File: config.mk
export PLATFORM = ihp-sg13g2
export DESIGN_NAME = bp_resolve_queue
export DESIGN_NICKNAME = d
export VERILOG_FILES = /design/src/rtl/bp_resolve_queue.sv
export SDC_FILE = /design/constraint.sdc
export NUM_CORES = 1
export LEC_CHECK = 0
export BUFFER_PORTS_ARGS = -buffer_cell sg13g2_buf_2
export CORE_ASPECT_RATIO = 2
export CORE_MARGIN = 20
export CORE_UTILIZATION = 28
export DETAILED_ROUTE_END_ITERATION = 8
export REMOVE_ABC_BUFFERS = 1
export SLEW_MARGIN = 20
export SYNTH_ARGS = -nofsm -noshare
export SYNTH_HDL_FRONTEND = slang
export SYNTH_SLANG_ARGS = --single-unit
File: constraint.sdc
create_clock -name clk -period 1.3 [get_ports clk]
set_input_delay 0.065 -clock clk [delete_from_list [all_inputs] [get_ports clk]]
set_output_delay 0.065 -clock clk [all_outputs]
set_load 0.01 [all_outputs]
File: src/rtl/bp_resolve_queue.sv
// Branch-resolution queue: matches in-order resolutions against issued 2-bit predictor outputs.
// Optional BRQ_STATS_EN adds saturating resolved/mispredict counters.
module bp_resolve_queue #(
    parameter int DEPTH = 4,
    parameter int IDX_W = 4
) (
    input  logic                    clk,
    input  logic                    rst,
    input  logic                    pred_valid,
    input  logic                    pred_taken,
    input  logic [IDX_W-1:0]        pred_idx,
    output logic                    pred_ready,
    input  logic                    res_valid,
    input  logic                    res_taken,
    output logic                    upd_valid,
    output logic [IDX_W-1:0]        upd_idx,
    output logic                    upd_taken,
    output logic                    mispredict,
    output logic                    res_err,
    output logic [$clog2(DEPTH):0]  count
`ifdef BRQ_STATS_EN
    ,
    output logic [15:0]             stat_resolved,
    output logic [15:0]             stat_mispred
`endif
);

    localparam int PTR_W = $clog2(DEPTH);
    localparam int CNT_W = PTR_W + 1;

    logic             taken_mem [DEPTH];
    logic [IDX_W-1:0] idx_mem   [DEPTH];

    logic [PTR_W-1:0] rd_ptr_q, rd_ptr_d;
    logic [PTR_W-1:0] wr_ptr_q, wr_ptr_d;
    logic [CNT_W-1:0] count_q, count_d;

    logic             upd_valid_q, upd_valid_d;
    logic [IDX_W-1:0] upd_idx_q, upd_idx_d;
    logic             upd_taken_q, upd_taken_d;
    logic             mispredict_q, mispredict_d;
    logic             res_err_q, res_err_d;

    logic             full;
    logic             empty;
    logic             push;
    logic             pop;
    logic             head_taken;
    logic [IDX_W-1:0] head_idx;
    logic             flush;
    logic             push_eff;

    assign full       = (count_q == CNT_W'(DEPTH));
    assign empty      = (count_q == '0);
    assign push       = pred_valid && !full;
    assign pop        = res_valid && !empty;
    assign head_taken = taken_mem[rd_ptr_q];
    assign head_idx   = idx_mem[rd_ptr_q];
    assign flush      = pop && (head_taken != res_taken);
    // A push coinciding with a flush is on the wrong path and is dropped.
    assign push_eff   = push && !flush;

    always_comb begin
        rd_ptr_d = rd_ptr_q;
        wr_ptr_d = wr_ptr_q;
        count_d  = count_q;
        if (pop) begin
            rd_ptr_d = rd_ptr_q + PTR_W'(1);
        end
        if (flush) begin
            wr_ptr_d = rd_ptr_q + PTR_W'(1);
            count_d  = '0;
        end else begin
            if (push_eff) begin
                wr_ptr_d = wr_ptr_q + PTR_W'(1);
            end
            case ({push_eff, pop})
                2'b10:   count_d = count_q + CNT_W'(1);
                2'b01:   count_d = count_q - CNT_W'(1);
                default: count_d = count_q;
            endcase
        end
    end

    always_comb begin
        upd_valid_d  = pop;
        upd_idx_d    = upd_idx_q;
        upd_taken_d  = upd_taken_q;
        mispredict_d = flush;
        res_err_d    = res_valid && empty;
        if (pop) begin
            upd_idx_d   = head_idx;
            upd_taken_d = res_taken;
        end
    end

    always_ff @(posedge clk) begin
        if (rst) begin
            rd_ptr_q     <= '0;
            wr_ptr_q     <= '0;
            count_q      <= '0;
            upd_valid_q  <= 1'b0;
            upd_idx_q    <= '0;
            upd_taken_q  <= 1'b0;
            mispredict_q <= 1'b0;
            res_err_q    <= 1'b0;
        end else begin
            rd_ptr_q     <= rd_ptr_d;
            wr_ptr_q     <= wr_ptr_d;
            count_q      <= count_d;
            upd_valid_q  <= upd_valid_d;
            upd_idx_q    <= upd_idx_d;
            upd_taken_q  <= upd_taken_d;
            mispredict_q <= mispredict_d;
            res_err_q    <= res_err_d;
        end
    end

    // Entry storage carries no reset; occupancy alone decides validity.
    always_ff @(posedge clk) begin
        if (push_eff) begin
            taken_mem[wr_ptr_q] <= pred_taken;
            idx_mem[wr_ptr_q]   <= pred_idx;
        end
    end

    assign pred_ready = !full;
    assign upd_valid  = upd_valid_q;
    assign upd_idx    = upd_idx_q;
    assign upd_taken  = upd_taken_q;
    assign mispredict = mispredict_q;
    assign res_err    = res_err_q;
    assign count      = count_q;

`ifdef BRQ_STATS_EN
    logic [15:0] stat_resolved_q, stat_resolved_d;
    logic [15:0] stat_mispred_q, stat_mispred_d;

    function automatic logic [15:0] sat_inc(input logic [15:0] v, input logic en);
        if (en && (v != 16'hFFFF)) begin
            return v + 16'd1;
        end
        return v;
    endfunction

    always_comb begin
        stat_resolved_d = sat_inc(stat_resolved_q, pop);
        stat_mispred_d  = sat_inc(stat_mispred_q, flush);
    end

    always_ff @(posedge clk) begin
        if (rst) begin
            stat_resolved_q <= '0;
            stat_mispred_q  <= '0;
        end else begin
            stat_resolved_q <= stat_resolved_d;
            stat_mispred_q  <= stat_mispred_d;
        end
    end

    assign stat_resolved = stat_resolved_q;
    assign stat_mispred  = stat_mispred_q;
`endif

endmodule

File: ihp-sg13g2_excerpts/config.mk
# From ihp-sg13g2/config.mk (excerpt)
# A value set with ?= is a default, which the design's own settings replace.
export DONT_USE_CELLS += \
sg13g2_lgcp_1 \
sg13g2_sighold \
sg13g2_slgcp_1 \
sg13g2_dfrbp_2
export CORE_MARGIN ?= 17.5
export PLACE_DENSITY ?= 0.65
export MIN_ROUTING_LAYER    ?= Metal2
export MAX_ROUTING_LAYER    ?= Metal5
File: ihp-sg13g2_excerpts/tech.lef
# From ihp-sg13g2/lef/sg13g2_tech.lef (excerpt)
LAYER Metal2
  TYPE ROUTING ;
  DIRECTION VERTICAL ;
  PITCH 0.48 ;
  WIDTH 0.20 ;
END Metal2
LAYER Metal3
  TYPE ROUTING ;
  DIRECTION HORIZONTAL ;
  PITCH 0.42 ;
  WIDTH 0.20 ;
END Metal3
LAYER Metal4
  TYPE ROUTING ;
  DIRECTION VERTICAL ;
  PITCH 0.48 ;
  WIDTH 0.20 ;
END Metal4
LAYER Metal5
  TYPE ROUTING ;
  DIRECTION HORIZONTAL ;
  PITCH 0.42 ;
  WIDTH 0.20 ;
END Metal5
# From ihp-sg13g2/lef/sg13g2_stdcell.lef (excerpt)
SITE CoreSite
  CLASS CORE ;
  SIZE 0.48 BY 3.78 ;
END CoreSite
File: ihp-sg13g2_excerpts/setRC.tcl
# From ihp-sg13g2/setRC.tcl (excerpt)
# Resistance in kohm and capacitance in pF, per um of wire. Final timing uses extracted values instead.
set_layer_rc -layer Metal2 -resistance 2.53519E-03 -capacitance 1.69121E-04
set_layer_rc -layer Metal3 -resistance 1.54329E-03 -capacitance 1.82832E-04
set_layer_rc -layer Metal4 -resistance 6.31424E-04 -capacitance 1.66454E-04
set_layer_rc -layer Metal5 -resistance 6.84051E-04 -capacitance 8.57431E-05
set_wire_rc -signal -resistance 2.07259E-03 -capacitance 1.73072E-04
set_wire_rc -clock -resistance 2.48603E-03 -capacitance 1.44812E-04
File: ihp-sg13g2_excerpts/cells.lib
/* Excerpt of the cell library that the flow read, with its values unchanged. Cells: for some kinds
   of gate, the type with the most instances after synthesis. It also covers part of the worst setup
   path after synthesis. Delay tables are given for some arcs of that path. Where several tables fit
   an arc's edges, the slowest sets its delay; tables that set no delay on this path are left out.
   Other cells, attributes and tables are omitted. */
/* ihp-sg13g2/lib/sg13g2_stdcell_typ_1p20V_25C.lib */
library (sg13g2_stdcell_typ_1p20V_25C) {
  delay_model : table_lookup;
  capacitive_load_unit (1,pf);
  leakage_power_unit : "1pW";
  time_unit : "1ns";
  voltage_unit : "1V";
  nom_temperature : 25;
  nom_voltage : 1.2;
  operating_conditions (sg13g2_stdcell_typ_1p20V_25C) {
    process : 1;
    temperature : 25;
    voltage : 1.2;
  }
  lu_table_template (TIMING_DELAY_7x7ds1) {
    variable_1 : input_net_transition;
    variable_2 : total_output_net_capacitance;
  }
  cell (sg13g2_dfrbpq_1) {
    area : 48.9888;
    cell_leakage_power : 510.516;
    pin (Q) {
      direction : "output";
      function : "IQ";
      timing () {
        related_pin : "CLK";
        timing_sense : non_unate;
        timing_type : rising_edge;
        cell_rise (TIMING_DELAY_7x7ds1) {
          index_1 ("0.0186, 0.0966, 0.174, 0.3294, 0.6408, 1.263, 2.5074");
          index_2 ("0.001, 0.0234, 0.039, 0.0648, 0.108, 0.18, 0.3");
          values ( \
            "0.156312, 0.221556, 0.264872, 0.336742, 0.456284, 0.655461, 0.98727", \
            "0.193883, 0.259702, 0.303134, 0.374646, 0.494267, 0.693571, 1.02603", \
            "0.219552, 0.28525, 0.328671, 0.400172, 0.519756, 0.718981, 1.05283", \
            "0.258003, 0.323679, 0.367198, 0.438686, 0.558207, 0.75734, 1.0894", \
            "0.313349, 0.378983, 0.422406, 0.494019, 0.613563, 0.812697, 1.14462", \
            "0.389671, 0.455303, 0.498808, 0.570266, 0.689911, 0.889149, 1.22102", \
            "0.492522, 0.55849, 0.601935, 0.673454, 0.793027, 0.992345, 1.32417" \
          );
        }
      }
    }
    pin (CLK) {
      direction : "input";
      capacitance : 0.00276968;
      rise_capacitance : 0.00296935;
      fall_capacitance : 0.00253673;
    }
    pin (D) {
      direction : "input";
      capacitance : 0.00141962;
      rise_capacitance : 0.00140953;
      fall_capacitance : 0.00142972;
    }
    pin (RESET_B) {
      direction : "input";
      capacitance : 0.00508666;
      rise_capacitance : 0.00509659;
      fall_capacitance : 0.00507838;
    }
    ff (IQ,IQN) {
      clear : "RESET_B'";
      clocked_on : "CLK";
      next_state : "D";
    }
  }
  cell (sg13g2_mux2_1) {
    area : 18.144;
    cell_leakage_power : 246.339;
    pin (X) {
      direction : "output";
      function : "(!S*A0)+(S*A1)";
    }
    pin (A0) {
      direction : "input";
      capacitance : 0.00278055;
      rise_capacitance : 0.00282301;
      fall_capacitance : 0.00273808;
    }
    pin (A1) {
      direction : "input";
      capacitance : 0.00288461;
      rise_capacitance : 0.0029269;
      fall_capacitance : 0.00284232;
    }
    pin (S) {
      direction : "input";
      capacitance : 0.00505031;
      rise_capacitance : 0.00509659;
      fall_capacitance : 0.00500403;
    }
  }
  cell (sg13g2_nand2_1) {
    area : 7.2576;
    cell_leakage_power : 81.2456;
    pin (Y) {
      direction : "output";
      function : "!(A*B)";
    }
    pin (A) {
      direction : "input";
      capacitance : 0.00288593;
      rise_capacitance : 0.00292764;
      fall_capacitance : 0.00284422;
    }
    pin (B) {
      direction : "input";
      capacitance : 0.00297812;
      rise_capacitance : 0.00309603;
      fall_capacitance : 0.0028602;
    }
  }
  cell (sg13g2_xnor2_1) {
    area : 14.5152;
    pin (Y) {
      direction : "output";
      function : "!(A^B)";
      timing () {
        related_pin : "B";
        timing_sense : positive_unate;
        timing_type : combinational;
        when : "A";
        cell_fall (TIMING_DELAY_7x7ds1) {
          index_1 ("0.0186, 0.0966, 0.174, 0.3294, 0.6408, 1.263, 2.5074");
          index_2 ("0.001, 0.0234, 0.039, 0.0648, 0.108, 0.18, 0.3");
          values ( \
            "0.0719399, 0.16319, 0.226812, 0.332832, 0.510714, 0.807499, 1.30246", \
            "0.103958, 0.197621, 0.261463, 0.36738, 0.544958, 0.841922, 1.3369", \
            "0.124748, 0.219568, 0.283388, 0.389361, 0.566959, 0.863857, 1.35867", \
            "0.154555, 0.252014, 0.315671, 0.421833, 0.598694, 0.895938, 1.39053", \
            "0.19492, 0.296388, 0.360298, 0.466335, 0.643191, 0.939194, 1.43381", \
            "0.244924, 0.354675, 0.419307, 0.524735, 0.701758, 0.997893, 1.49123", \
            "0.304219, 0.432399, 0.497355, 0.60497, 0.782212, 1.07803, 1.5721" \
          );
        }
      }
    }
    pin (A) {
      direction : "input";
      capacitance : 0.00562179;
      rise_capacitance : 0.00565498;
      fall_capacitance : 0.0055886;
    }
    pin (B) {
      direction : "input";
      capacitance : 0.00508831;
      rise_capacitance : 0.00510961;
      fall_capacitance : 0.00506701;
    }
  }
}
After elaboration in Yosys (flattened, before gate mapping). Memories as Yosys holds them, arrays and structs flattened. A register that Yosys moved wholly into a read port is not among the register bits. Index checks and enable logic that the tools add are counted.

Bits in registers: 11. Bits in writable memories: 20. Input port bits: 10. Output and inout bits: 12. Memories: 2.

Add/subtract/negate cells: 4. Equal/unequal tests: 4. Multiplexer cells: 7. Reduce and logical (&&, ||, !) cells: 12.

Memories: idx_mem (depth 4, bits a word 4, read ports 1, clocked after Yosys merged registers in 1, wr ports 1, RTL line 32) `logic [IDX_W-1:0] idx_mem [DEPTH];`; taken_mem (depth 4, bits a word 1, read ports 1, clocked after Yosys merged registers in 1, wr ports 1, RTL line 31) `logic taken_mem [DEPTH];`.

Operator list (number): 2-to-1 mux 2 bit (4); one-hot mux 3 bit (2 select lines) (1); logical AND 1 bit (5); adder 2 x 1 -> 2 bit (second input constant) (2); nonzero test 2 bit (2); adder 3 x 1 -> 3 bit (second input constant) (1); equality test 3 bit (second input constant) (1); logical NOT 1 bit (3); logical NOT 3 bit (1); subtractor 3 x 1 -> 3 bit (second input constant) (1); equality test 2 x 1 -> 1 bit (second input constant) (1); equality test 2 bit (second input constant) (1); 2-to-1 mux 1 bit (2); OR reduction 2 bit (1); inequality test 1 bit (1).

Depth between registers and ports, before layout.
Depth in word-level cells: 8. Gate-level depth with buffers: 8. Mapped depth without buffers: 5.

Least setup slack after synthesis. No wires, ideal clock.

Path kind: register to register. Start: register with a tool-made name. End: memory idx_mem[2][0]. Arrival time: 1036 ps. Setup slack: 143 ps. Cell stages (with the launch flop): 7. Path buffers: 1. Clock period less this slack: 1157 ps. Cell sequence: dfrbpq_1 mux4_1 xnor2_1 nor2_2 or3_1 buf_4 mux2_1.

RTL lines (RTL line): end: declaration (32).

The excerpt's cells in the synthesized netlist.
Instances and area: dfrbpq_1 (number 37, total area 1812.6 um^2); mux2_1 (number 22, total area 399.2 um^2); nand2_1 (number 13, total area 94.3 um^2); xnor2_1 (number 7, total area 101.6 um^2); other types (22) (number 57, total area 702.1 um^2); total (number 136, total area 3109.8 um^2).

Worst setup path after synthesis, arc by arc. No wires, ideal clock.

Path kind: register to register. Launch clock arrival: 0.0000 ns.

Arc by arc: dfrbpq_1 (timing arc CLK to Q, edges rise to rise, input transition 0.0000 ns, fanout 1, load 0.0098 pF, cell delay 0.1730 ns, output arrival 0.1730 ns); mux4_1 (timing arc S0 to X, edges rise to fall, input transition 0.0510 ns, fanout 1, load 0.0051 pF, cell delay 0.2260 ns, output arrival 0.3990 ns); xnor2_1 (timing arc B to Y, edges fall to fall, input transition 0.0448 ns, fanout 3, load 0.0114 pF, cell delay 0.1256 ns, output arrival 0.5246 ns); nor2_2 (timing arc B to Y, edges fall to rise, input transition 0.0864 ns, fanout 7, load 0.0275 pF, cell delay 0.1411 ns, output arrival 0.6657 ns); or3_1 (timing arc B to X, edges rise to rise, input transition 0.1350 ns, fanout 1, load 0.0039 pF, cell delay 0.1223 ns, output arrival 0.7880 ns); buf_4 (timing arc A to X, edges rise to rise, input transition 0.0310 ns, fanout 5, load 0.0255 pF, cell delay 0.0976 ns, output arrival 0.8855 ns); mux2_1 (timing arc S to X, edges rise to fall, input transition 0.0428 ns, fanout 1, load 0.0014 pF, cell delay 0.1502 ns, output arrival 1.0358 ns).

Arrival time: 1.0358 ns. Required time: 1.1783 ns. Setup slack: 0.1425 ns.

==> results by group <==
Synthesis
  • Largest cells by area after synthesis: dfrbpq_1 (58%), mux2_1 (13%), mux4_1 (6.1%)
  • Area share of the largest cell type after synthesis: 58.3%
  • Synth Instances: 136
  • Seq/Total Area, Yosys: 58.3%
  • Number of distinct library cells after synthesis: 26
  • Seq cells post-synth: 37
  • Syn_area_per_cell: 22.9 µm²
  • Synth area leader: dfrbpq_1
  • Cell area after synthesis: 3110 µm²
  • Yosys warning count: 1

Job
  • Max Cap Viol: 0

Clock tree
  • H-tree levels: 3
  • Post-CTS Setup Bufs: 0
  • Worst-path clk slew: 0.03 ns
  • Clk Tree Root Cell: buf_8
  • Clock buffer depth: 2
  • CTS tree: done
  • Insertion delay to the later sink of the worst-skew pair: 0.17 ns
  • Clock Sinks: 37
  • Cts repair resizes: 0
  • Post-CTS Hold Fix Bufs: 0
  • CTS buffer count: 9

STA
  • Final worst-path cycle share: 94.4%
  • Final Setup Violations: 0
  • Setup TNS: 0 ns
  • Least-Margin Pin Slew: 0.299 ns
  • RSZ-0062 raised after global routing: false
  • Slew HR: 88.1%
  • Final Max Slew Viols: 0
  • Max Freq: 815 MHz
  • Final setup skew: 0.00215 ns
  • Count of final hold-check violations: 0
  • Fin Hold WS: 0.0757 ns
  • Crit path time final: 1.23 ns
  • Max-fanout violation count: 0
  • Worst setup margin: 0.0723 ns

Setup path
  • WS Path Type: flip-flop to flip-flop
  • RR Endpoint: idx_mem[3][1]
  • WP data required: 1.35 ns
  • Worst-path maximum fanout: 5
  • CP endpoint kind: flip-flop
  • Startpoint type of the worst setup path: flip-flop
  • Reg2Reg Setup Slack: 0.07 ns
  • Worst Path Arrival: 1.28 ns
  • Crit path capture: idx_mem[3][1]
  • Cells on worst reg2reg path: 5

GRT
  • Pin count of the biggest net entering global routing: 9
  • Initial antenna violation count: 0
  • Total Routing Usage GR: 3.67%
  • Total gr overflow: 0
  • First-pass GRT wire length: 8040 µm
  • Number of global-route vias before repair: 1216

Routing
  • Drt via density: 5.24
  • DR vias: 1090
  • DR pass1 iterations: 4
  • Final ANT Viol Nets: 0
  • Routed Wire Length: 4950 µm
  • Metal2 WL: 3150 µm
  • WL/cell: 23.8 µm
  • Metal4 routed WL: 55 µm
  • Number of remaining DRC errors: 0
  • Initial DRC count: 42
  • Routed wl Metal3: 1740 µm

Power and ir drop
  • Peak supply drop: 3.89 mV
  • PD cells: 967 nW/µm²
  • Leakage: 443 nW
  • Tot Pwr: 3.65 mW

Cells and area
  • Nets: 217
  • Filler cells: 695
  • Finished Layout Cells: 208
  • Share of layout cells above drive strength 1: 16.8%
  • Most frequent cells in the layout: dfrbpq_1 (37), tiehi (37), mux2_1 (22)
  • Final core utilization: 35.6%
  • Layout area overhead: 21.5%
  • Post-route cell area: 3780 µm²
  • Diodes inserted: 0

Floorplan
  • Die width: 115 µm
  • Row count: 38
  • Top Ports: 22
  • Well Taps: 0
  • Core area: 10600 µm²
  • DIE AREA: 21600 µm²
  • Initial Utilization: 29.3%
  • Die Y: 189 µm

Place
  • PortBufs: 21
  • Dpl cells: 196
  • Pre-CTS WS: 0.0741 ns
  • Dpl cell area: 3550 µm²
  • GPL Wtd Cong: 0.468
  • DP Wirelength: 3970 µm

Outcome
  • Status: finished, final reports clean

Worst hold path
  • Worst hold path type: primary input to flip-flop
-- cells by family (layout without fill, tap and decap cells) --
kind of cell | Yosys count | count (layout) | synth area share, %
AOI/OAI and AO/OA | 13 | 13 | 3.91
other | 1 | 37 | 0.233
xor gates and xnor gates | 8 | 8 | 3.73
muxes | 27 | 27 | 19.0
and+or+nand+nor | 41 | 41 | 11.6
buffers and inverters | 9 | 45 | 3.33
DFF | 37 | 37 | 58.3
-- area by class of cell --
class | instances | area [µm²] | area share [%]
clock buffer | 9 | 212 | 5.62
inverter | 2 | 10.9 | 0.288
sequential | 37 | 1810 | 48.0
timing repair buffer | 31 | 270 | 7.16
tie | 37 | 269 | 7.11
clock inverter | 3 | 16.3 | 0.432
multi-input combinational | 89 | 1190 | 31.4
-- critical path, cell delays in order (launching register included) --
cell and delay [ns]:
dfrbpq_1 0.19, mux4_1 0.23, xnor2_1 0.14, o21ai_1 0.15
or2_1 0.20, mux2_1 0.20
-- state kept, by name, summed over array words and instances, names as in the netlist, named ones only --
register    cells
idx_mem        16
taken_mem       4
upd_idx         4
count           3
rd_ptr_q        2
wr_ptr_q        2
mispredict      1
res_err         1
upd_taken       1
upd_valid       1
-- synth_stat cells (all sizes together) --
cell type and n:
mux4 5, nand2b 3, buf 7, a22oi 2, tiehi 1, dfrbpq 37, nor2b 4, nand4 1
o21ai 2, nor4 1, nand2 13, nor3 5, a21oi 9, xor2 1, or2 1, inv 2
mux2 22, or3 1, xnor2 7, nor2 10, and2 2
-- where the power goes --
| group | internal (mW) | total (mW) | switching [mW] |
|---|---|---|---|
| clock | 0.514 | 0.817 | 0.302 |
| combinational | 0.388 | 0.630 | 0.242 |
| sequential | 2.05 | 2.21 | 0.156 |
| total | 2.95 | 3.65 | 0.701 |
-- metal layers --
metal,up-vias,part of all wire [%],GRT usage [%]
Metal5,-,0,0
Metal4,0,1.1,0
Metal3,9,35,4.51
Metal2,466,64,10.8
Metal1,615,-,-
-- worst min path at each step --
stage,from,end,slack [ns],cells after the start
2_1_floorplan,rst,upd_idx[0],0.12,1
3_3_place_gp,res_taken,upd_taken,0.26,3
3_5_place_dp,rst,wr_ptr_q[0],0.26,2
4_1_cts,rst,wr_ptr_q[0],0.08,2
5_1_grt,rst,wr_ptr_q[0],0.09,2
6_report,rst,wr_ptr_q[0],0.08,2
Power figures use the tool's default switching activity.
